[config.mk]
export PLATFORM = asap7
export DESIGN_NAME = microwave_control
export DESIGN_NICKNAME = d
export VERILOG_FILES = /design/src/rtl/microwave_ctrl_pkg.sv /design/src/rtl/mw_sync.sv /design/src/rtl/microwave_control.sv
export SDC_FILE = /design/constraint.sdc
export NUM_CORES = 1
export LEC_CHECK = 0
export BUFFER_PORTS_ARGS = -buffer_cell BUFx2_ASAP7_75t_R
export CORE_AREA = 1 1 5.1 5.3
export CORNER = WC
export CTS_BUF_LIST = BUFx4_ASAP7_75t_R BUFx8_ASAP7_75t_R BUFx16f_ASAP7_75t_R
export DETAILED_ROUTE_END_ITERATION = 7
export DIE_AREA = 0 0 6.1 6.3
export HOLD_SLACK_MARGIN = 12.0
export SLEW_MARGIN = 30
export SYNTH_ARGS = -nofsm -noshare
export SYNTH_HDL_FRONTEND = slang
export SYNTH_SLANG_ARGS = --single-unit
[constraint.sdc]
# times in ps, capacitances in fF
create_clock -name clk -period 479 [get_ports clk]
set_clock_uncertainty 15 [all_clocks]
set_input_delay 95.8 -clock clk [delete_from_list [all_inputs] [get_ports clk]]
set_output_delay 95.8 -clock clk [all_outputs]
set_load 2 [all_outputs]
[src/rtl/microwave_ctrl_pkg.sv]
// microwave_ctrl_pkg
//   Shared constants and the FSM state type for the microwave cook-enable
//   controller.
//   ST_IDLE / ST_COOKING    : one-bit FSM encodings
//   BTN_PRESSED / BTN_RELEASED : levels of the active-low front-panel buttons
package microwave_ctrl_pkg;

   localparam logic ST_IDLE      = 1'b0;
   localparam logic ST_COOKING   = 1'b1;

   localparam logic BTN_PRESSED  = 1'b0;
   localparam logic BTN_RELEASED = 1'b1;

   typedef enum logic {
      IDLE    = ST_IDLE,
      COOKING = ST_COOKING
   } state_t;

endpackage

[src/rtl/mw_sync.sv]
// mw_sync
//   One-bit synchronizer: a chain of STAGES flops with asynchronous,
//   active-high reset to RESET_VAL.
//   Ports:
//     clk  in  1  system clock
//     rst  in  1  asynchronous active-high reset
//     d    in  1  asynchronous input
//     q    out 1  synchronized output
module mw_sync #(
   parameter int   STAGES    = 2,
   parameter logic RESET_VAL = 1'b0
) (
   input  logic clk,
   input  logic rst,
   input  logic d,
   output logic q
);

   logic [STAGES-1:0] chain;

   always_ff @(posedge clk or posedge rst) begin
      if (rst) chain <= {STAGES{RESET_VAL}};
      else     chain <= {chain[STAGES-2:0], d};
   end

   assign q = chain[STAGES-1];

endmodule

[src/rtl/microwave_control.sv]
// microwave_control
//   Cook-enable controller: decides when the magnetron is energised from the
//   front-panel buttons, the door switch and the timer expiry flag.
//   Optional build macro INPUT_SYNC_EN: when defined, every input passes
//   through a SYNC_STAGES-deep synchronizer (mw_sync) before use.
//   Ports:
//     clk            in   1  system clock
//     rst            in   1  asynchronous active-high reset
//     start          in   1  start button, active-low
//     stop           in   1  stop button, active-low
//     clear          in   1  clear button, active-low
//     closed_door    in   1  door switch, 1 = closed
//     finished_time  in   1  timer expired, 1 = no time remaining
//     magnetron      out  1  magnetron enable, 1 = heating
//
//   state   | meaning
//   IDLE    | magnetron off, waiting for a fresh start press with no kill
//   COOKING | magnetron on until any kill condition appears
module microwave_control
   import microwave_ctrl_pkg::*;
#(
   parameter int SYNC_STAGES = 2
) (
   input  logic clk,
   input  logic rst,
   input  logic start,
   input  logic stop,
   input  logic clear,
   input  logic closed_door,
   input  logic finished_time,
   output logic magnetron
);

   if (SYNC_STAGES < 2) begin : g_bad_stages
      $error("microwave_control: SYNC_STAGES must be >= 2");
   end

   logic s_start, s_stop, s_clear, s_closed_door, s_finished_time;

`ifdef INPUT_SYNC_EN
   mw_sync #(.STAGES(SYNC_STAGES), .RESET_VAL(BTN_RELEASED)) u_sync_start (
      .clk(clk), .rst(rst), .d(start), .q(s_start));
   mw_sync #(.STAGES(SYNC_STAGES), .RESET_VAL(BTN_RELEASED)) u_sync_stop (
      .clk(clk), .rst(rst), .d(stop), .q(s_stop));
   mw_sync #(.STAGES(SYNC_STAGES), .RESET_VAL(BTN_RELEASED)) u_sync_clear (
      .clk(clk), .rst(rst), .d(clear), .q(s_clear));
   mw_sync #(.STAGES(SYNC_STAGES), .RESET_VAL(1'b0)) u_sync_door (
      .clk(clk), .rst(rst), .d(closed_door), .q(s_closed_door));
   mw_sync #(.STAGES(SYNC_STAGES), .RESET_VAL(1'b1)) u_sync_finished (
      .clk(clk), .rst(rst), .d(finished_time), .q(s_finished_time));
`else
   assign s_start         = start;
   assign s_stop          = stop;
   assign s_clear         = clear;
   assign s_closed_door   = closed_door;
   assign s_finished_time = finished_time;
`endif

   logic   prev_start;
   logic   start_press;
   logic   kill;
   state_t state;

   assign start_press = (prev_start == BTN_RELEASED) && (s_start == BTN_PRESSED);
   assign kill        = (s_stop == BTN_PRESSED) || (s_clear == BTN_PRESSED) ||
                        !s_closed_door || s_finished_time;

   // magnetron is loaded from the next-state decision so it tracks state
   // with a single clock of latency from the qualifying edge. Plain 'if'
   // treats an X condition as false, so unknown inputs never start cooking.
   always_ff @(posedge clk or posedge rst) begin
      if (rst) begin
         prev_start <= BTN_RELEASED;
         state      <= IDLE;
         magnetron  <= 1'b0;
      end else begin
         prev_start <= s_start;
         case (state)
            IDLE: begin
               if (start_press && !kill) begin
                  state     <= COOKING;
                  magnetron <= 1'b1;
               end
            end
            COOKING: begin
               if (kill) begin
                  state     <= IDLE;
                  magnetron <= 1'b0;
               end
            end
            default: begin
               state     <= IDLE;
               magnetron <= 1'b0;
            end
         endcase
      end
   end

endmodule

==> out/qor.txt, run 1 <==
Routed vias/inst -> 3.069
Outcome -> finished, final reports clean
CTS Buf Count -> 3
All-Layer GR Usage -> 1.771%
RSZ-0062 raised after global routing -> no
H-tree levels -> 1
Via count -> 178
Crit path max fanout -> 3
Reg clk slew, reported paths -> 15 ps
Final min period -> 318.5 ps
Fin crit share -> 66.50%
Worst setup path category -> flip-flop to primary output
Num ports -> 8
Port bufs -> 7
CP required -> 368 ps
Die Height -> 6.300 µm
Die area -> 38.43 µm²
Setup TNS -> 0 ps
Crit start category -> flip-flop
Row cnt -> 15
Die Wd -> 6.100 µm
Hold crit path type -> input pin to asynchronous set/reset pin
XOR/XNOR Fraction of Synth Area -> 0%
WL final -> 39 µm
Inserted Diodes -> 0
Crit end category -> primary output
Total Power -> 25.53 µW
Core Region -> 16.40 µm²
Initial Util -> 13.51%
Final setup violation count -> 0
Number of distinct library cells after synthesis -> 11
Simple-gate area share of the yosys netlist -> 34.87%
Hold Fails Final Rpt -> 0
Seq/Total Area, Yosys -> 51.32%
Largest net degree at the start of global routing -> 4
Fraction of layout cells with a size suffix above 1 -> 60.71%
Register bit total from synthesis -> 3
Clock Tree Buf Depth -> 2
GRT overflow -> 0
Drt drc -> 0
Arrival time worst endpoint -> 208 ps
Initial DRT Pass Iterations -> 2
Slew Limit Headroom -> 81.85%
Power Dens Cells -> 6233 mW/mm²
Finished Core Util -> 24.98%
Ys Warns -> 1
Global-route wire length before repair -> 70 µm
First-iteration detailed-routing DRC count -> 8
Cell Area, Synth -> 2.216 µm²
VDD IR max -> 0.0009397 V
Syn avg cell area -> 0.1477 µm²
# Post-CTS Setup Buffers -> 0
Total of cells resized after clock tree synthesis -> 0
Nets -> 36
Post-synthesis compound-gate area fraction -> 5.263%
Most frequent cells in the layout -> BUFx2, BUFx4, DFFASRHQNx1, TIEHIx1
CTS tree -> built
Worst Tran Pin Value -> 58.08 ps
Fill count -> 91
Dpl hpwl -> 34.20 µm
Final Wtd Congestion -> 0.4573
P_leak -> 0.03491 µW
Max-cap check violation count -> 0
Number of global-route vias before repair -> 185
Worst skew pair latency -> 62 ps
Max Freq -> 3140 MHz
CTS Root Cell -> BUFx4
Total clock sinks -> 3
Cts hold-fix bufs -> 0
Slew Limit Fails -> 0
WL/cell -> 0.6724 µm
Area grow syn2layout -> 84.88%
Commonest non-fill, non-tap cell in the layout -> BUFx2
Largest family of logic cells by synthesized area -> simple AND/OR/NAND/NOR gates
Post-route ant nets -> 0
Mapped Cells -> 15
Area share of fa/ha/maj cells after synthesis -> 0%
==> power by group <==
part	total [µW]	switching [µW]	internal [µW]	leakage, µW
logic	5.01	2.23	2.77	0.0212
registers	6.12	0.426	5.69	0.00708
clock network	14.4	2.82	11.6	0.00660
total	25.5	5.48	20.0	0.0349
==> flip-flops by register name, summed over array words and instances (netlist names) <==
name / count
magnetron: 1
state: 1
prev_start: 1
==> layout make-up <==
type | count | area, µm² | share of cell area (%)
Sequential cell | 3 | 1.137 | 27.76
Multi-Input combinational cell | 8 | 0.8894 | 21.71
Tap cell | 30 | 0.8748 | 21.35
Timing Repair Buffer | 7 | 0.5103 | 12.46
Clock buffer | 4 | 0.4082 | 9.964
Inverter | 3 | 0.1458 | 3.559
Tie cell | 3 | 0.1312 | 3.203
==> synth_stat cells <==
library cell / number / area, µm²
INVx2: 1 / 0.05832
AND2x4: 1 / 0.1458
NOR2x1: 1 / 0.08748
AND4x2: 2 / 0.2333
TIEHIx1: 1 / 0.04374
DFFASRHQNx1: 3 / 1.137
INVx1: 2 / 0.08748
AND5x1: 1 / 0.1166
OR3x2: 1 / 0.1021
OAI21x1: 1 / 0.1166
AND2x2: 1 / 0.08748
==> metrics by stage <==
| stage | instances | worst slack (ps) | cell area (µm²) | hold slack, ps |
|---|---|---|---|---|
| global placement | 54 | 200.5 | 3.689 | 91.38 |
| global route | 58 | 154.8 | 4.097 | 27.59 |
| floorplan | 17 | 226.7 | 2.304 | 61.71 |
| detailed placement | 54 | 199.8 | 3.689 | 91.37 |
| CTS | 58 | 158.4 | 4.097 | 26.20 |
| finish | 58 | 160.5 | 4.097 | 26.33 |
==> final timing paths <==
check                           cells after the start    endpoint  slack [ps]        from
worst max-delay path                                2   magnetron         160   magnetron
worst min-delay path                                2  prev_start          26         rst
worst max register to register                      3   magnetron         222  prev_start
worst min register to register                      2       state          98  prev_start
max in group asynchronous                           2  prev_start         389         rst
min in group clk                                    1  prev_start          27       start
==> worst max-delay path, cell delays in order (launching register included) <==
cell         delay (ps)
DFFASRHQNx1          89
INVx2                22
BUFx2                34
==> per-layer routing <==
metal | track usage (%) | vias up | wire length (µm)
M4 | 1.606 | 4 | 7
M3 | 1.790 | 12 | 13
M2 | 2.775 | 90 | 14
M6 | 0 | 0 | 0
M1 | - | 72 | -
M5 | 3.156 | 0 | 4
M7 | 0 | - | 0
==> logic make-up after synthesis <==
group,after synthesis
AND/OR/NAND/NOR,7
flip-flops,3
buffers and inverters,3
AO/OA/AOI/OAI,1
other,1
No activity file was read; power rests on OpenSTA's default activity.
==> run 2: changes to the inputs <==
==> constraint.sdc (replaced) <==
# times in ps, capacitances in fF
create_clock -name clk -period 275 [get_ports clk]
set_clock_uncertainty 15 [all_clocks]
set_input_delay 55 -clock clk [delete_from_list [all_inputs] [get_ports clk]]
set_output_delay 55 -clock clk [all_outputs]
set_load 2 [all_outputs]
==> run 2 against run 1 <==
Net effect: final cell count grew 6.9%; utilization grew 1.9 points; non-clock buffer count grew 4; power grew 83%; die area is the same; via count grew 9.0%; largest cell class unchanged.
==> out/qor.txt, run 2 (synthesis gave the netlist of run 1 again) <==
Outcome -> finished, final reports clean
Post-route ant nets -> 0 (unchanged)
Max-cap check violation count -> 0 (unchanged)
Biggest registers after layout -> magnetron: 1 flops, prev_start: 1 flops, state: 1 flops
Clock Tree Buf Depth -> 2 (unchanged)
Number of global-route vias before repair -> 208 (+12%)
CTS Buf Count -> 3 (unchanged)
Reg2Reg Depth -> 3 (unchanged)
Final setup violation count -> 0 (unchanged)
Largest net degree at the start of global routing -> 4 (unchanged)
R2R Setup Slk -> 20 ps (-203 ps)
R2R Path Start -> prev_start
First-iteration detailed-routing DRC count -> 3 (-5)
Placement Setup Slack -> 20.42 ps (-179.4 ps)
CTS tree -> built
Worst skew pair latency -> 62 ps (about the same)
Reg clk slew, reported paths -> 15 ps (about the same)
Drt drc -> 0 (unchanged)
GRT overflow -> 0 (unchanged)
Commonest non-fill, non-tap cell in the layout -> BUFx2
Slew Limit Fails -> 0 (unchanged)
Die Wd -> 6.100 µm (unchanged)
Initial Util -> 13.51% (unchanged)
Fraction of layout cells with a size suffix above 1 -> 65.63% (+4.9 points)
Arrival time worst endpoint -> 199 ps (-9 ps)
Total clock sinks -> 3 (unchanged)
Power Dens Cells -> 10620 mW/mm² (+70%)
Worst setup path category -> flip-flop to primary output
Port bufs -> 7 (unchanged)
CTS Root Cell -> BUFx4
WL final -> 42 µm (+7.7%)
Slew Limit Headroom -> 82.50% (+0.65 points)
Die Height -> 6.300 µm (unchanged)
Min Hold Slack -> 11.97 ps (-14.36 ps)
H-tree levels -> 1 (unchanged)
CP required -> 205 ps (-163 ps)
WL/cell -> 0.6774 µm (+0.74%)
Max Freq -> 3717 MHz
All-Layer GR Usage -> 1.925% (+0.15 points)
Crit end category -> primary output
Routed vias/inst -> 3.129 (+2.0%)
Nets -> 40 (+11%)
Fill count -> 95 (+4.4%)
P_leak -> 0.03919 µW (+12%)
Dpl hpwl -> 35 µm (+2.3%)
Most frequent cells in the layout -> BUFx2, BUFx4, DFFASRHQNx1, TIEHIx1
R2R Path End -> magnetron
Num ports -> 8 (unchanged)
Crit start category -> flip-flop
Core Region -> 16.40 µm² (unchanged)
Initial DRT Pass Iterations -> 2 (unchanged)
Hold crit path type -> input pin to asynchronous set/reset pin
Final Wtd Congestion -> 0.4593 (+0.44%)
Setup ws final -> 5.939 ps (-154.5 ps)
Fin crit share -> 97.84%
Area grow syn2layout -> 98.70%
Via count -> 194 (+9.0%)
RSZ-0062 raised after global routing -> no
Global-route wire length before repair -> 77 µm (+10%)
Row cnt -> 15 (unchanged)
Die area -> 38.43 µm² (unchanged)
Worst Tran Pin Value -> 55.98 ps (-2.094 ps)
Setup TNS -> 0 ps (unchanged)
Hold Fails Final Rpt -> 0 (unchanged)
Crit path max fanout -> 2 (-1)
VDD IR max -> 0.001731 V (+84%)
Final min period -> 269.1 ps
Inserted Diodes -> 0 (unchanged)
## run 2: cell types whose count changed in the layout (fill, tap and decap cells not counted)
cell   previous run  this run
BUFx2             7        10
BUFx3             0         1
## run 2: layer usage
metal	part of all wire, %	wire length, µm	track usage (%)
M2	31	13	2.567
M6	0	0	0
M4	21	9	2.523
M3	31	13	2.197
M5	12	5	2.829
M7	0	0	0
## run 2: layout make-up
cell class	instances	area, µm²	share of cell area, %
flip-flops and latches	3	1.137	25.83
multi-input cells	8	0.8894	20.20
well taps	30	0.8748	19.87
repair buffers	11	0.8165	18.54
inverters	3	0.1458	3.311
clock buffers	4	0.4082	9.272
tie cells	3	0.1312	2.980
## run 2: how the worst max path moves through the flow
stage,start,end,cells past startpoint
finish,magnetron,magnetron,2
global route,magnetron,magnetron,2
CTS,magnetron,magnetron,2
detailed placement,prev_start,magnetron,3
global placement,prev_start,magnetron,3
floorplan,prev_start,magnetron,3
## run 2: critical path, stage by stage, from the launching register on
cell and delay, ps:
DFFASRHQNx1 89, INVx2 18, BUFx3 29
## run 2: what timing repair did
action	4_1_cts	5_1_grt
gates resized for setup	0	1
cloned	0	0
hold endpoints to repair	5	0
setup endpoints to repair	1	1
setup buffers	1	0
hold buffers	3	0
## run 2: stage by stage
| stage | area (µm²) | total power (µW) | instances | util, % |
|---|---|---|---|---|
| 6_report | 4.403 | 46.76 | 62 | 26.84 |
| 5_1_grt | 4.403 | 48.64 | 62 | 26.84 |
| 4_1_cts | 4.389 | 46.78 | 62 | 26.76 |
| 3_5_place_dp | 3.689 | 19.61 | 54 | 22.49 |
| 3_3_place_gp | 3.689 | 19.56 | 54 | 22.49 |
| 2_1_floorplan | 2.304 | 16.49 | 17 | - |
## run 2: power breakdown
group / switching [µW] / internal, µW
combinational: 4.29 / 6.61
clock: 5.03 / 20.2
sequential: 0.728 / 9.90
==> run 3: changes to the inputs <==
--- a/config.mk
+++ b/config.mk
@@ -11,7 +11,8 @@
 export CTS_BUF_LIST = BUFx4_ASAP7_75t_R BUFx8_ASAP7_75t_R BUFx16f_ASAP7_75t_R
 export DETAILED_ROUTE_END_ITERATION = 7
 export DIE_AREA = 0 0 6.1 6.3
-export HOLD_SLACK_MARGIN = 12.0
+export GPL_TIMING_DRIVEN = 0
+export HOLD_SLACK_MARGIN = 6.0
 export SLEW_MARGIN = 30
 export SYNTH_ARGS = -nofsm -noshare
 export SYNTH_HDL_FRONTEND = slang
==> run 3 against run 2 <==
Net effect: final cell count unchanged; via count down 0.52%; setup slack worse by 0.52 ps; clock power about the same; utilization up 0.36 points; power up 3.1%; worst hold slack worse by 0.15 ps; non-clock buffer count unchanged; flip-flop and latch count unchanged; global-route usage about the same; critical endpoint unchanged.
==> out/qor.txt, run 3 (synthesis gave the netlist of run 1 again) <==
Outcome -> finished, final reports clean
CP startpoint -> magnetron
First-iteration detailed-routing DRC count -> 0 (-3)
Num ports -> 8 (unchanged)
Dpl hpwl -> 34.90 µm (-0.29%)
CTS tree -> built
Final setup violation count -> 0 (unchanged)
Routed vias/inst -> 3.113 (-0.52%)
Arrival time worst endpoint -> 200 ps (about the same)
Final min period -> 269.6 ps (+0.5152 ps)
GRT overflow -> 0 (unchanged)
CP required -> 205 ps (about the same)
Post-route ant nets -> 0 (unchanged)
Hold Fails Final Rpt -> 0 (unchanged)
WL final -> 43 µm (+2.4%)
Largest net degree at the start of global routing -> 4 (unchanged)
P_leak -> 0.04063 µW (+3.7%)
VDD IR max -> 0.001925 V (+11%)
Final Wtd Congestion -> 0.4573 (-0.44%)
Max Freq -> 3710 MHz (-0.19%)
R2R Path Start -> prev_start
Setup ws final -> 5.424 ps (-0.5152 ps)
Initial DRT Pass Iterations -> 1 (-1)
Power Dens Cells -> 10810 mW/mm² (+1.8%)
R2R Path End -> magnetron
Die Height -> 6.300 µm (unchanged)
Crit path max fanout -> 2 (unchanged)
Via count -> 193 (-0.52%)
Area grow syn2layout -> 101.3%
Fraction of layout cells with a size suffix above 1 -> 65.63% (unchanged)
Most frequent cells in the layout -> BUFx2, BUFx4, DFFASRHQNx1, TIEHIx1
Port bufs -> 7 (unchanged)
All-Layer GR Usage -> 1.963% (+0.039 points)
WL/cell -> 0.6935 µm (+2.4%)
Setup crit end -> magnetron
Inserted Diodes -> 0 (unchanged)
Slew Limit Headroom -> 81.29% (-1.2 points)
Nets -> 40 (unchanged)
Row cnt -> 15 (unchanged)
Design area -> 4.461 µm² (+1.3%)
Fin crit share -> 98.03% (+0.19 points)
Worst Tran Pin Value -> 59.88 ps (+3.891 ps)
Biggest registers after layout -> magnetron: 1 flops, prev_start: 1 flops, state: 1 flops
Total Power -> 48.21 µW (+3.1%)
Dpl cell area -> 3.689 µm² (unchanged)
Die area -> 38.43 µm² (unchanged)
H-tree levels -> 1 (unchanged)
Crit start category -> flip-flop
Total clock sinks -> 3 (unchanged)
Placed Cells -> 54 (unchanged)
Clock Tree Buf Depth -> 2 (unchanged)
Core Region -> 16.40 µm² (unchanged)
Reg clk slew, reported paths -> 15 ps (about the same)
CTS Root Cell -> BUFx4
Initial Util -> 13.51% (unchanged)
R2R Setup Slk -> 18 ps (-2 ps)
Hold crit path type -> input pin to asynchronous set/reset pin
Die Wd -> 6.100 µm (unchanged)
Slew Limit Fails -> 0 (unchanged)
Finished Core Util -> 27.20% (+0.36 points)
RSZ-0062 raised after global routing -> yes
CTS Buf Count -> 3 (unchanged)
Reg2Reg Depth -> 3 (unchanged)
Commonest non-fill, non-tap cell in the layout -> BUFx2
Post-Layout Cell Count -> 62 (unchanged)
Placement Setup Slack -> 18.81 ps (-1.608 ps)
Number of global-route vias before repair -> 214 (+2.9%)
Drt drc -> 0 (unchanged)
Worst setup path category -> flip-flop to primary output
Crit end category -> primary output
Worst skew pair latency -> 63 ps (about the same)
Max-cap check violation count -> 0 (unchanged)
Global-route wire length before repair -> 78 µm (+1.3%)
run 3: cell type report:
type,count,area (µm²)
fill,78,11.94
sequential,3,1.137
multi-input combinational,8,0.8894
timing repair buffer,11,0.8748
tap,30,0.8748
clock buffer,4,0.4082
inverter,3,0.1458
tie,3,0.1312
run 3: power by group:
group / switching [µW] / total [µW] / leakage (µW) / internal (µW)
clock network: 5.08 / 25.2 / 0.00660 / 20.2
logic: 4.53 / 12.3 / 0.0270 / 7.72
registers: 0.771 / 10.7 / 0.00708 / 9.90
total: 10.4 / 48.2 / 0.0406 / 37.8
run 3: per-stage QoR:
| stage | hold slack (ps) | TNS (ps) |
|---|---|---|
| finish | 11.82 | 0 |
| global route | 10.82 | -0.6578 |
| CTS | 6.083 | 0 |
| detailed placement | 50.76 | 0 |
| global placement | 50.47 | 0 |
| floorplan | 20.91 | 0 |
run 3: routing by layer:
metal	vias up	wire, µm	track usage [%]
M1	80	-	-
M2	95	15	2.980
M7	-	0	0
M5	0	5	3.482
M3	12	14	2.278
M4	6	7	1.491
M6	0	0	0
run 3: timing repair:
item,CTS,global route
setup buffers,1,0
gates resized for setup,0,2
endpoints found under the hold margin,4,1
hold buffers,2,1
setup endpoints to repair,1,1
run 3: worst max-delay path, stage by stage (launching register included):
cell	delay, ps
DFFASRHQNx1	90
INVx2	21
BUFx6f	26
run 3: how the worst min path moves through the flow:
| stage | endpoint | cells after the start |
|---|---|---|
| 2_1_floorplan | prev_start | 1 |
| 3_3_place_gp | prev_start | 2 |
| 3_5_place_dp | state | 2 |
| 4_1_cts | state | 2 |
| 5_1_grt | prev_start | 2 |
| 6_report | magnetron | 3 |
